## src/rtl/decode_pkg.sv

```systemverilog
// Shared definitions for the ID stage: opcodes, instruction field positions,
// the decoded control bundle and the ID/EX register layout.
package decode_pkg;

  localparam logic [5:0] OP_RTYPE = 6'h00;
  localparam logic [5:0] OP_BEQ   = 6'h04;
  localparam logic [5:0] OP_ADDI  = 6'h08;
  localparam logic [5:0] OP_ANDI  = 6'h0C;
  localparam logic [5:0] OP_ORI   = 6'h0D;
  localparam logic [5:0] OP_LW    = 6'h23;
  localparam logic [5:0] OP_SW    = 6'h2B;

  localparam int OPC_HI   = 31;
  localparam int OPC_LO   = 26;
  localparam int RS_HI    = 25;
  localparam int RS_LO    = 21;
  localparam int RT_HI    = 20;
  localparam int RT_LO    = 16;
  localparam int RD_HI    = 15;
  localparam int RD_LO    = 11;
  localparam int IMM_HI   = 15;
  localparam int IMM_LO   = 0;
  localparam int FUNCT_HI = 5;
  localparam int FUNCT_LO = 0;

  typedef enum logic [1:0] {
    DEST_NONE = 2'd0,
    DEST_RT   = 2'd1,
    DEST_RD   = 2'd2
  } dest_sel_e;

  typedef struct packed {
    logic      regwrite;
    logic      memread;
    logic      memwrite;
    logic      branch;
    logic      illegal;
    logic      sign_ext;
    logic      use_rs;
    logic      use_rt;
    dest_sel_e dest_sel;
  } id_ctrl_t;

  typedef struct packed {
    logic        valid;
    logic [31:0] op1;
    logic [31:0] op2;
    logic [31:0] imm;
    logic [4:0]  dest;
    logic        regwrite;
    logic        memread;
    logic        memwrite;
    logic        branch;
    logic        illegal;
    logic [5:0]  funct;
  } idex_t;

  function automatic logic [31:0] ext_imm(input logic [15:0] imm, input logic sext);
    return sext ? {{16{imm[15]}}, imm} : {16'h0000, imm};
  endfunction

endpackage

```

## src/rtl/decode_ctrl.sv

```systemverilog
// Opcode to control-bundle decoder. R-type and unknown opcodes leave sign_ext
// clear, so their (unused) immediate field is zero-extended.
module decode_ctrl
  import decode_pkg::*;
(
  input  logic [5:0] i_opcode,
  output id_ctrl_t   o_ctrl
);

  always_comb begin
    o_ctrl = '0;
    case (i_opcode)
      OP_RTYPE: begin
        o_ctrl.regwrite = 1'b1;
        o_ctrl.use_rs   = 1'b1;
        o_ctrl.use_rt   = 1'b1;
        o_ctrl.dest_sel = DEST_RD;
      end
      OP_ADDI: begin
        o_ctrl.regwrite = 1'b1;
        o_ctrl.sign_ext = 1'b1;
        o_ctrl.use_rs   = 1'b1;
        o_ctrl.dest_sel = DEST_RT;
      end
      OP_ANDI, OP_ORI: begin
        o_ctrl.regwrite = 1'b1;
        o_ctrl.use_rs   = 1'b1;
        o_ctrl.dest_sel = DEST_RT;
      end
      OP_LW: begin
        o_ctrl.regwrite = 1'b1;
        o_ctrl.memread  = 1'b1;
        o_ctrl.sign_ext = 1'b1;
        o_ctrl.use_rs   = 1'b1;
        o_ctrl.dest_sel = DEST_RT;
      end
      OP_SW: begin
        o_ctrl.memwrite = 1'b1;
        o_ctrl.sign_ext = 1'b1;
        o_ctrl.use_rs   = 1'b1;
        o_ctrl.use_rt   = 1'b1;
      end
      OP_BEQ: begin
        o_ctrl.branch   = 1'b1;
        o_ctrl.sign_ext = 1'b1;
        o_ctrl.use_rs   = 1'b1;
        o_ctrl.use_rt   = 1'b1;
      end
      default: o_ctrl.illegal = 1'b1;
    endcase
  end

endmodule

```

## src/rtl/decode_stage.sv

```systemverilog
// ID stage: decode, operand select, load-use stall and the ID/EX register.
// Define DECODE_BYPASS_EN to forward writeback data; otherwise a matching writeback stalls one cycle.
module decode_stage
  import decode_pkg::*;
(
  input  logic        clk,
  input  logic        reset,
  input  logic        in_valid,
  input  logic [31:0] in_instr,
  output logic        in_ready,
  output logic [4:0]  readAddr1,
  output logic [4:0]  readAddr2,
  input  logic [31:0] readData1,
  input  logic [31:0] readData2,
  input  logic        wb_en,
  input  logic [4:0]  wb_addr,
  input  logic [31:0] wb_data,
  input  logic        flush,
  input  logic        out_ready,
  output logic        ex_valid,
  output logic [31:0] ex_op1,
  output logic [31:0] ex_op2,
  output logic [31:0] ex_imm,
  output logic [4:0]  ex_dest,
  output logic        ex_regwrite,
  output logic        ex_memread,
  output logic        ex_memwrite,
  output logic        ex_branch,
  output logic        ex_illegal,
  output logic [5:0]  ex_funct
);

  id_ctrl_t    w_ctrl;
  idex_t       r_idex;
  idex_t       w_dec;
  logic [4:0]  w_rs, w_rt, w_rd, w_dest;
  logic [31:0] w_op1, w_op2;
  logic        w_byp1, w_byp2, w_wb_hz, w_lu_hz, w_hazard, w_hold;

  decode_ctrl u_ctrl (
    .i_opcode (in_instr[OPC_HI:OPC_LO]),
    .o_ctrl   (w_ctrl)
  );

  assign w_rs      = in_instr[RS_HI:RS_LO];
  assign w_rt      = in_instr[RT_HI:RT_LO];
  assign w_rd      = in_instr[RD_HI:RD_LO];
  assign readAddr1 = w_rs;
  assign readAddr2 = w_rt;

`ifdef DECODE_BYPASS_EN
  assign w_byp1  = wb_en && (wb_addr == w_rs);
  assign w_byp2  = wb_en && (wb_addr == w_rt);
  assign w_wb_hz = 1'b0;
`else
  // Without forwarding, wait one cycle for the register file to absorb the write.
  assign w_byp1  = 1'b0;
  assign w_byp2  = 1'b0;
  assign w_wb_hz = wb_en && (wb_addr != 5'd0) &&
                   ((w_ctrl.use_rs && (wb_addr == w_rs)) ||
                    (w_ctrl.use_rt && (wb_addr == w_rt)));
`endif

  // $0 wins over any bypass so a writeback to $0 can never leak through.
  assign w_op1 = (w_rs == 5'd0) ? 32'h0 : (w_byp1 ? wb_data : readData1);
  assign w_op2 = (w_rt == 5'd0) ? 32'h0 : (w_byp2 ? wb_data : readData2);

  always_comb begin
    case (w_ctrl.dest_sel)
      DEST_RT: w_dest = w_rt;
      DEST_RD: w_dest = w_rd;
      default: w_dest = 5'd0;
    endcase
  end

  always_comb begin
    w_dec          = '0;
    w_dec.valid    = 1'b1;
    w_dec.op1      = w_op1;
    w_dec.op2      = w_op2;
    w_dec.imm      = ext_imm(in_instr[IMM_HI:IMM_LO], w_ctrl.sign_ext);
    w_dec.dest     = w_dest;
    w_dec.regwrite = w_ctrl.regwrite && (w_dest != 5'd0);
    w_dec.memread  = w_ctrl.memread;
    w_dec.memwrite = w_ctrl.memwrite;
    w_dec.branch   = w_ctrl.branch;
    w_dec.illegal  = w_ctrl.illegal;
    w_dec.funct    = in_instr[FUNCT_HI:FUNCT_LO];
  end

  // Hazard terms ignore in_valid so in_ready never depends on in_valid.
  assign w_lu_hz  = r_idex.valid && r_idex.memread && (r_idex.dest != 5'd0) &&
                    ((w_ctrl.use_rs && (r_idex.dest == w_rs)) ||
                     (w_ctrl.use_rt && (r_idex.dest == w_rt)));
  assign w_hazard = w_lu_hz || w_wb_hz;
  assign w_hold   = !out_ready && r_idex.valid;
  assign in_ready = reset && (flush || !(w_hold || w_hazard));

  always_ff @(posedge clk or negedge reset) begin
    if (!reset)                    r_idex <= '0;
    else if (flush)                r_idex <= '0;
    else if (w_hold)               r_idex <= r_idex;
    else if (w_hazard | !in_valid) r_idex <= '0;
    else                           r_idex <= w_dec;
  end

  assign ex_valid    = r_idex.valid;
  assign ex_op1      = r_idex.op1;
  assign ex_op2      = r_idex.op2;
  assign ex_imm      = r_idex.imm;
  assign ex_dest     = r_idex.dest;
  assign ex_regwrite = r_idex.regwrite;
  assign ex_memread  = r_idex.memread;
  assign ex_memwrite = r_idex.memwrite;
  assign ex_branch   = r_idex.branch;
  assign ex_illegal  = r_idex.illegal;
  assign ex_funct    = r_idex.funct;

endmodule

```

## config.mk

```make
export PLATFORM = asap7
export DESIGN_NAME = decode_stage
export DESIGN_NICKNAME = d
export VERILOG_FILES = /design/src/rtl/decode_pkg.sv /design/src/rtl/decode_ctrl.sv /design/src/rtl/decode_stage.sv
export SDC_FILE = /design/constraint.sdc
export NUM_CORES = 1
export LEC_CHECK = 0
export BUFFER_PORTS_ARGS = -buffer_cell BUFx4_ASAP7_75t_R
export CAP_MARGIN = 20
export CORE_ASPECT_RATIO = 1.1
export CORE_MARGIN = 1.5
export CORE_UTILIZATION = 47
export CORNER = BC
export CTS_CLUSTER_SIZE = 24
export DETAILED_ROUTE_END_ITERATION = 10
export PLACE_DENSITY = 0.82
export SLEW_MARGIN = 5
export SYNTH_ARGS = -nofsm -noshare
export SYNTH_HDL_FRONTEND = slang
export SYNTH_SLANG_ARGS = --single-unit
```

## constraint.sdc

```tcl
# times in ps, capacitances in fF
create_clock -name clk -period 280 [get_ports clk]
set_clock_uncertainty 20 [all_clocks]
set_input_delay 14 -clock clk [delete_from_list [all_inputs] [get_ports clk]]
set_output_delay 14 -clock clk [all_outputs]
set_load 2 [all_outputs]
```

==> flow_summary.json, run 1 <==
{
  "status": "finished, violations left",
  "violations": "hold timing, setup timing",
  "nets": 1164,
  "synthCells": 413,
  "numCtsBuffers": 9,
  "cts.sinks": 92,
  "setup_slack_ps": -1.682,
  "area_delta_synth_final_pct": 80.32,
  "rows": 45,
  "endpoint_kind": "register",
  "synth.top_cell.area_share_pct": 53.73,
  "wl_per_cell_um": 2.246,
  "die_area_sq_um": 217.7,
  "via_per_inst": 6.516,
  "grt_pass1_wl_mm": 3.072,
  "synth_area_leaders": "DFFASRHQNx1 (54%), AO32x2 (10%), INVx1 (6.5%)",
  "place_area_sq_um": 90.69,
  "async_flop_share_pct": 100.0,
  "drc_errors": 0,
  "port_buffers": 230,
  "detail-route-antenna-nets": 0,
  "core-area_sq_um": 135.8,
  "placed_cells": 770,
  "fmax_mhz": 3550,
  "dp_hpwl_mm": 1.404,
  "start_util_pct": 47.79,
  "ios": 263,
  "hold_viol": 11,
  "slew_headroom_pct": 41.55,
  "syn_area_sq_um": 64.91,
  "dieHeight_um": 15.32,
  "synthFlopType": "DFFASRHQNx1",
  "rsz0062_at_grt": "yes",
  "firstDrtPassIters": 4,
  "cts-root-buf": "BUFx4",
  "cpLargestDelayFamily": "simple AND/OR/NAND/NOR gates",
  "grt_max_degree": 51,
  "seq_area_sq_um": 34.88,
  "maxCapViolCount": 0,
  "path_cells": "BUFx3 -> XNOR2x2 -> OR5x1 -> AO211x2 -> AND4x2 -> AND2x6 -> BUFx12f -> AO32x2 -> BUFx2",
  "maxSlewViolCount": 0,
  "path_buf_inv": 3,
  "power.density_nw_per_um2": 8216,
  "hold_path_class": "in2async",
  "yosysSeqAreaShare_pct": 53.73,
  "drt-initial-drc-count": 211,
  "drive_gt1_share_pct": 64.14,
  "diodes": 0,
  "synth-seq-cells": 92,
  "dr_total_vias": 7291,
  "finalCritPeriodShare_pct": 100.6,
  "cp_slowest_cell": "DFFASRHQNx1",
  "syn_avg_cell_area_sq_um": 0.1572,
  "critical_path.max_fanout": 26,
  "tightest_slew_ps": 187.0,
  "drt-total-wl_mm": 2.513,
  "hold_ws_ps": -2.043,
  "cts.path.max_buffers": 2,
  "critPathKind": "reg2reg",
  "place.gp.congestion": 0.5495,
  "required_ps": 295,
  "clkSlewWorstSetupHoldPaths_ps": 24,
  "setup_viol": 8,
  "insertion_delay_ps": 50,
  "fin_cells": 1119,
  "ctsHtreeMaxLevel": 3,
  "yosysWarningCount": 1,
  "cp.arrival_ps": 296,
  "ir_drop_uv": 5603,
  "multi_input_area_sq_um": 20.76,
  "cp-start-kind": "register",
  "synth_top_cell_by_area": "DFFASRHQNx1",
  "cts_tree": "built",
  "slowest_delay_ps": 55,
  "leakage_uw": 0.06396,
  "nFillCells": 445,
  "period_minus_slack_ps": 281.7,
  "grt_usage_pct": 11.21,
  "die_x_um": 14.20,
  "first_global_vias": 6022,
  "grt-ovfl-total": 0,
  "synth_cell_types": 34,
  "design_area_sq_um": 117.0
}
==> state kept, by name, summed over array words and instances (netlist names) <==
register	count
ex_op2	32
ex_dest	5
ex_imm	17
ex_illegal	1
ex_branch	1
ex_regwrite	1
ex_memread	1
ex_valid	1
ex_memwrite	1
ex_op1	32
==> layout by cell type, fill, tap and decap left out, types with 2 or more instances in the layout <==
cell type	instances
XOR2x2	10
INVx1	97
NAND2x1	3
BUFx6f	3
TIEHIx1	92
AND4x1	3
AO32x2	50
XNOR2x1	7
BUFx2	323
AO32x1	32
OR3x2	2
INVx4	3
AOI22x1	6
NOR2x1	4
BUFx4f	2
OR4x1	3
OAI22x1	10
BUFx3	13
AND5x1	3
OR3x1	3
AO21x1	3
DFFASRHQNx1	92
OA21x2	2
BUFx4	238
XNOR2x2	3
OR5x1	7
==> Yosys cell counts, types with 5 or more instances <==
| cell | instances |
|---|---|
| AO32x2 | 50 |
| XNOR2x1 | 7 |
| OR5x1 | 7 |
| AOI22x1 | 6 |
| BUFx2 | 51 |
| BUFx6f | 5 |
| DFFASRHQNx1 | 92 |
| XOR2x2 | 10 |
| OAI22x1 | 10 |
| AO32x1 | 32 |
| INVx1 | 97 |
==> repair_timing <==
| action | 4_1_cts | 5_1_grt |
|---|---|---|
| hold endpoints to repair | 142 | 75 |
| endpoints found under the setup margin | 1 | 17 |
| setup buffers | 9 | 1 |
| pin swaps | 3 | 4 |
| cloned | 1 | 1 |
| hold buffers | 161 | 161 |
| gates resized for setup | 2 | 5 |
==> worst reg2reg max path: cells and delay by family, from the launching register on <==
| kind | cells | stage delay (ps) |
|---|---|---|
| AO/OA/AOI/OAI | 2 | 50 |
| XOR/XNOR | 1 | 21 |
| buffers and inverters | 3 | 51 |
| flip-flops | 1 | 55 |
| AND/OR/NAND/NOR | 3 | 69 |
==> through the flow <==
| step | hold WS, ps | util (%) | setup slack, ps | TNS (ps) | power [uW] |
|---|---|---|---|---|---|
| detailed placement | 10.82 | 66.77 | 15.48 | 0 | 579.7 |
| CTS | -35.22 | 77.22 | 0.2079 | 0 | 898.9 |
| global placement | 9.942 | 66.77 | 16.46 | 0 | 576.4 |
| global route | -0.7755 | 86.18 | -5.753 | -22.74 | 985.3 |
| floorplan | -22.90 | - | 33.73 | 0 | 461.9 |
| finish | -2.043 | 86.18 | -1.682 | -5.043 | 961.6 |
==> final timing paths <==
check                                        start                       to  slack [ps]  cells after the start
max in group asynchronous                    reset    ex_op1[0]$_DFFE_PN0P_         181                      4
setup reg to reg            ex_dest[1]$_DFFE_PN0P_    ex_op1[6]$_DFFE_PN0P_          -2                      9
min in group clk                      in_instr[14]   ex_imm[14]$_DFFE_PN0P_           2                      5
hold reg to reg            ex_regwrite$_DFFE_PN0P_  ex_regwrite$_DFFE_PN0P_          21                      1
hold / removal                               reset   ex_illegal$_DFFE_PN0P_          -2                      4
setup / recovery            ex_dest[1]$_DFFE_PN0P_    ex_op1[6]$_DFFE_PN0P_          -2                      9
==> cell type report <==
cell class / instances / area share, %
inverters: 97 / 3.625
clock inverters: 5 / 0.3737
multi-input cells: 162 / 17.74
tie cells: 92 / 3.438
well taps: 90 / 2.242
clock buffers: 10 / 0.9342
repair buffers: 571 / 41.85
flip-flops and latches: 92 / 29.80
==> cells by family after synthesis <==
kind of cell | Yosys count | share of synthesized area, %
compound gates | 107 | 21.07
xor+xnor | 20 | 5.099
buf+inv | 159 | 14.51
flops | 92 | 53.73
other cells | 1 | 0.06739
simple gates | 34 | 5.526
==> power by group <==
part           switching (uW)  leakage, uW  internal, uW  total [uW]
logic                     138       0.0532           200         337
registers                8.26      0.00956           330         339
clock network             181      0.00116           105         286
total                     326       0.0640           635         962
==> routing by layer <==
metal / track usage (%) / up-vias / wire length [um]
M3: 22.88 / 812 / 1326
M5: 4.622 / 0 / 146
M7: 0 / - / 0
M1: - / 2542 / -
M6: 0 / 0 / 0
M2: 22.29 / 3776 / 653
M4: 5.113 / 161 / 386
No activity file was read; power rests on OpenSTA's default activity.
==> run 2: changes to the inputs <==
--- a/config.mk
+++ b/config.mk
@@ -7,13 +7,15 @@
 export LEC_CHECK = 0
 export BUFFER_PORTS_ARGS = -buffer_cell BUFx4_ASAP7_75t_R
 export CAP_MARGIN = 20
+export CELL_PAD_IN_SITES_DETAIL_PLACEMENT = 0
+export CELL_PAD_IN_SITES_GLOBAL_PLACEMENT = 1
 export CORE_ASPECT_RATIO = 1.1
 export CORE_MARGIN = 1.5
-export CORE_UTILIZATION = 47
+export CORE_UTILIZATION = 36
 export CORNER = BC
 export CTS_CLUSTER_SIZE = 24
 export DETAILED_ROUTE_END_ITERATION = 10
-export PLACE_DENSITY = 0.82
+export PLACE_DENSITY_LB_ADDON = 0.1
 export SLEW_MARGIN = 5
 export SYNTH_ARGS = -nofsm -noshare
 export SYNTH_HDL_FRONTEND = slang
==> run 2 against run 1 <==
  * The flow finishes with violations (setup timing)
  * Sequential power about the same
  * First-iteration DRC count decreased by 26%
  * Register-to-register slack got worse by 17 ps
  * Utilization decreased by 18 points
  * Fmax decreased by 5.6%
  * Die area increased by 24%
  * Non-clock buffer count increased by 28
  * Design area increased by 2.4%
  * Worst setup slack got worse by 17 ps
  * Flip-flop and latch count unchanged
  * Final cell count increased by 3.6%
  * Worst hold slack improved by 4.1 ps
  * Critical path type unchanged
  * Critical endpoint is now ex_op2[27]$_DFFE_PN0P_
  * Largest power group is now the clock network
==> flow_summary.json, run 2 (synthesized netlist as in run 1, its figures left out) <==
{
  "required_ps": 306,
  "dp_hpwl_mm": 1.468,
  "die_area_sq_um": 269.9,
  "r2r-end": "ex_op2[27]$_DFFE_PN0P_",
  "place_area_sq_um": 90.80,
  "detail-route-antenna-nets": 0,
  "grt_pass1_wl_mm": 3.043,
  "die_x_um": 15.80,
  "dr_total_vias": 6977,
  "firstDrtPassIters": 3,
  "slowest_delay_ps": 54,
  "insertion_delay_ps": 49,
  "core-area_sq_um": 175.5,
  "rsz0062_at_grt": "yes",
  "cts.path.max_buffers": 2,
  "first_global_vias": 5824,
  "status": "finished, violations left",
  "maxCapViolCount": 0,
  "power.density_nw_per_um2": 8670,
  "start_util_pct": 36.99,
  "dp_slack_ps": 10.29,
  "placed_cells": 780,
  "ctsHtreeMaxLevel": 3,
  "reg2reg_depth": 8,
  "violations": "setup timing",
  "layout_common_cells": "BUFx2 (353), BUFx4 (238), INVx1 (97), DFFASRHQNx1 (92), TIEHIx1 (92)",
  "cts_tree": "built",
  "drt-initial-drc-count": 156,
  "via_per_inst": 6.020,
  "wl_per_cell_um": 1.967,
  "critPathKind": "reg2reg",
  "path_cells": "XNOR2x2 -> OR5x1 -> OAI22x1 -> AOI22x1 -> BUFx3 -> AND2x6 -> AO32x1 -> BUFx2",
  "leakage_uw": 0.06484,
  "hold_viol": 0,
  "drt-total-wl_mm": 2.280,
  "r2r-start": "ex_dest[3]$_DFFE_PN0P_",
  "grt-ovfl-total": 0,
  "numCtsBuffers": 9,
  "critical_path.max_fanout": 65,
  "ios": 263,
  "diodes": 0,
  "rows": 51,
  "cts.sinks": 92,
  "final_common_cell": "BUFx2",
  "setup_slack_ps": -18.24,
  "ir_drop_uv": 3297,
  "dieHeight_um": 17.08,
  "fmax_mhz": 3353,
  "period_minus_slack_ps": 298.2,
  "port_buffers": 230,
  "rrSetupSlack_ps": -18,
  "cp-startpoint": "ex_dest[3]$_DFFE_PN0P_",
  "slew_headroom_pct": 38.03,
  "clkSlewWorstSetupHoldPaths_ps": 22,
  "place.gp.congestion": 0.5251,
  "endpoint_kind": "register",
  "cp_slowest_cell": "DFFASRHQNx1",
  "design_area_sq_um": 119.8,
  "drc_errors": 0,
  "hold_path_class": "in2reg",
  "crit_path_end": "ex_op2[27]$_DFFE_PN0P_",
  "setup_viol": 31,
  "cp.arrival_ps": 324,
  "cp-start-kind": "register",
  "area_delta_synth_final_pct": 84.59,
  "drive_gt1_share_pct": 65.00,
  "grt_max_degree": 66,
  "tightest_slew_ps": 198.3,
  "finalCritPeriodShare_pct": 106.5,
  "nets": 1191,
  "fin_cells": 1159,
  "grt_usage_pct": 8.993,
  "cts-root-buf": "BUFx4",
  "maxSlewViolCount": 0
}
run 2: changes by cell type in the layout (fill, tap and decap cells not counted), moves of 2 or more:
cell	before	now
BUFx3	13	15
INVx4	3	0
BUFx2	323	353
BUFx12	0	4
run 2: metal layers:
layer	routed length (um)	track usage, %	share of wire, %	up-vias
M3	1186	18.67	52	531
M1	-	-	-	2599
M6	0	0	0	0
M5	156	4.294	6.8	2
M7	0	0	0	-
M2	710	17.70	31	3703
M4	226	3.371	9.9	142
run 2: per-stage QoR:
step                      TNS [ps]  power, uW  hold WS (ps)  util [%]
final                       -196.9       1039         2.056     68.28
after detailed placement         0      579.6         15.86     51.74
after CTS                        0      981.0        -36.16     60.31
after floorplan                  0      461.9        -22.90         -
after global routing        -88.62       1071        0.1166     68.28
after global placement           0      577.7         15.68     51.74
run 2: final cells by class:
type	instances	area, sq um
clock buffer	14	1.925
clock inverter	2	0.4228
fill	890	55.67
inverter	97	4.243
multi-input combinational	161	20.60
sequential	92	34.88
tap	102	2.974
tie	92	4.024
timing repair buffer	599	50.75
run 2: worst max-delay path: cells and delay by family, from the launching register on:
| family | cells | cell delay, ps |
|---|---|---|
| compound gates | 3 | 67 |
| xor+xnor | 1 | 28 |
| buf+inv | 2 | 31 |
| flops | 1 | 54 |
| simple gates | 2 | 57 |
run 2: repair_timing:
item	CTS	global route
resized for setup	0	2
setup buffers	10	1
hold buffers	162	190
hold endpoints to repair	142	86
pin swaps	1	9
setup endpoints to repair	1	31
run 2: worst min-delay path by stage:
| stage | end | slack [ps] | startpoint | depth (start not counted) |
|---|---|---|---|---|
| floorplan | ex_branch$_DFFE_PN0P_ | -23 | reset | 0 |
| global placement | ex_op2[3]$_DFFE_PN0P_ | 16 | readData2[3] | 2 |
| detailed placement | ex_op2[3]$_DFFE_PN0P_ | 16 | readData2[3] | 2 |
| CTS | ex_op1[7]$_DFFE_PN0P_ | -36 | readData1[7] | 2 |
| global route | ex_op1[2]$_DFFE_PN0P_ | 0.1 | readData1[2] | 5 |
| finish | ex_dest[3]$_DFFE_PN0P_ | 2 | in_instr[19] | 6 |
run 2: power by group:
group | total, uW | switching (uW) | leakage (uW) | internal, uW
Combinational | 340 | 134 | 0.0535 | 205
Clock | 361 | 177 | 0.00182 | 184
Sequential | 338 | 7.41 | 0.00956 | 330
==> run 3: changes to the inputs <==
--- a/config.mk
+++ b/config.mk
@@ -16,7 +16,7 @@
 export CTS_CLUSTER_SIZE = 24
 export DETAILED_ROUTE_END_ITERATION = 10
 export PLACE_DENSITY_LB_ADDON = 0.1
-export SLEW_MARGIN = 5
+export REMOVE_ABC_BUFFERS = 1
 export SYNTH_ARGS = -nofsm -noshare
 export SYNTH_HDL_FRONTEND = slang
 export SYNTH_SLANG_ARGS = --single-unit
==> run 3 against run 2 <==
  * The flow still finishes with violations (setup timing)
  * Critical path type is now reg2out
  * Global-route usage barely moved
  * Worst setup slack improved by 16 ps
  * Total power decreased by 6.9%
  * Combinational power about the same
  * Utilization down 0.47 points
  * Final cell count down 0.69%
  * Register-to-register slack gained 21 ps
  * Fmax rose by 5.5%
  * Clock power decreased by 19%
==> flow_summary.json, run 3 (synthesized netlist as in run 1, its figures left out) <==
{
  "status": "finished, violations left",
  "violations": "setup timing",
  "setup_viol": 1,
  "drt-total-wl_mm": 2.212,
  "endpoint_kind": "primary output",
  "grt_usage_pct": 8.948,
  "m4_length_um": 246,
  "grt_max_degree": 49,
  "dr_total_vias": 6889,
  "rows": 51,
  "fin_cells": 1151,
  "wl_m2_um": 713,
  "drc_errors": 0,
  "insertion_delay_ps": 49,
  "wl_m3_mm": 1.110,
  "clkSlewWorstSetupHoldPaths_ps": 22,
  "required_ps": 246,
  "wl_per_cell_um": 1.922,
  "ios": 263,
  "cp.arrival_ps": 249,
  "dieHeight_um": 17.08,
  "diodes": 0,
  "rrSetupSlack_ps": 3,
  "hold_path_class": "in2reg",
  "place.gp.congestion": 0.5616,
  "grt_pass1_wl_mm": 3.049,
  "dp_hpwl_mm": 1.417,
  "firstDrtPassIters": 4,
  "cts.sinks": 92,
  "hold_viol": 0,
  "core-area_sq_um": 175.5,
  "start_util_pct": 36.99,
  "grt-ovfl-total": 0,
  "critical_path.max_fanout": 3,
  "cts-root-buf": "BUFx4",
  "die_area_sq_um": 269.9,
  "detail-route-antenna-nets": 0,
  "slew_headroom_pct": 49.95,
  "nFillCells": 885,
  "cts_tree": "built",
  "first_global_vias": 5882,
  "layout_common_cells": "BUFx2 (340), BUFx4 (238), INVx1 (97), DFFASRHQNx1 (92), TIEHIx1 (92)",
  "die_x_um": 15.80,
  "tightest_slew_ps": 160.2,
  "fmax_mhz": 3538,
  "utilization_pct": 67.81,
  "maxCapViolCount": 0,
  "port_buffers": 230,
  "ir_drop_uv": 2655,
  "p_total_uw": 966.9,
  "drive_gt1_share_pct": 64.82,
  "cts.path.max_buffers": 2,
  "numCtsBuffers": 9,
  "final_common_cell": "BUFx2",
  "finalCritPeriodShare_pct": 101.0,
  "drt-initial-drc-count": 164,
  "setup_slack_ps": -2.662,
  "via_per_inst": 5.985,
  "leakage_uw": 0.06463,
  "area_delta_synth_final_pct": 83.33,
  "period_minus_slack_ps": 282.7,
  "rsz0062_at_grt": "yes",
  "nets": 1185,
  "cp-start-kind": "register",
  "critPathKind": "reg2out",
  "placed_cells": 785,
  "maxSlewViolCount": 0,
  "power.density_nw_per_um2": 8125,
  "dp_slack_ps": 15.80,
  "ctsHtreeMaxLevel": 3
}
## run 3: changes by cell type in the layout (fill, tap and decap cells not counted), sizes merged
cell and change:
CKINVDC -1, BUF -9, INV +2
## run 3: final cells by class
class	count	area [sq um]	area share [%]
Sequential cell	92	34.88	29.31
Tie cell	92	4.024	3.382
Inverter	97	4.243	3.565
Clock inverter	3	0.2624	0.2205
Clock buffer	11	1.327	1.115
Tap cell	102	2.974	2.499
Timing Repair Buffer	593	50.52	42.45
Multi-Input combinational cell	161	20.78	17.46
## run 3: layer usage
layer	track usage, %	part of all wire, %	up-vias
M1	-	-	2587
M3	18.02	50	527
M7	0	0	-
M2	17.62	32	3637
M4	3.913	11	138
M6	0	0	0
M5	4.431	6.4	0
## run 3: where the power goes
group	switching [uW]	leakage [uW]	internal [uW]	total (uW)
Clock	167	0.00126	124	291
Combinational	133	0.0538	205	338
Sequential	7.27	0.00956	331	338
## run 3: worst paths after layout
kind,cells after the start,endpoint,from
setup / recovery,8,in_ready,ex_dest[3]$_DFFE_PN0P_
hold / removal,5,ex_illegal$_DFFE_PN0P_,in_instr[26]
setup reg to reg,9,ex_op1[1]$_DFFE_PN0P_,ex_dest[2]$_DFFE_PN0P_
hold reg to reg,1,ex_regwrite$_DFFE_PN0P_,ex_regwrite$_DFFE_PN0P_
max in group asynchronous,5,ex_dest[3]$_DFFE_PN0P_,reset
min in group asynchronous,4,ex_op1[3]$_DFFE_PN0P_,reset
## run 3: what timing repair did
item | in CTS | in global routing
gates cloned | 1 | 0
hold buffers | 165 | 174
pin swaps | 4 | 4
setup buffers | 11 | 1
endpoints found under the hold margin | 135 | 84
resized for setup | 1 | 2
setup endpoints to repair | 1 | 23
## run 3: per-stage QoR
| stage | TNS (ps) | area, sq um | hold WS [ps] |
|---|---|---|---|
| floorplan | -264.2 | 63.71 | -22.90 |
| global placement | 0 | 91.36 | 7.894 |
| detailed placement | 0 | 91.36 | 9.973 |
| CTS | -0.6672 | 106.0 | -35.76 |
| global route | -9.164 | 119.0 | -0.2591 |
| finish | -2.662 | 119.0 | 1.924 |
## run 3: worst max-delay path, cell delays in order, from the launching register on
cell and delay [ps]:
DFFASRHQNx1 52, XNOR2x2 28, OR5x1 36, OAI22x1 14, AOI22x1 13, BUFx6f 15, AO21x1 14, AND3x1 13
BUFx4f 14
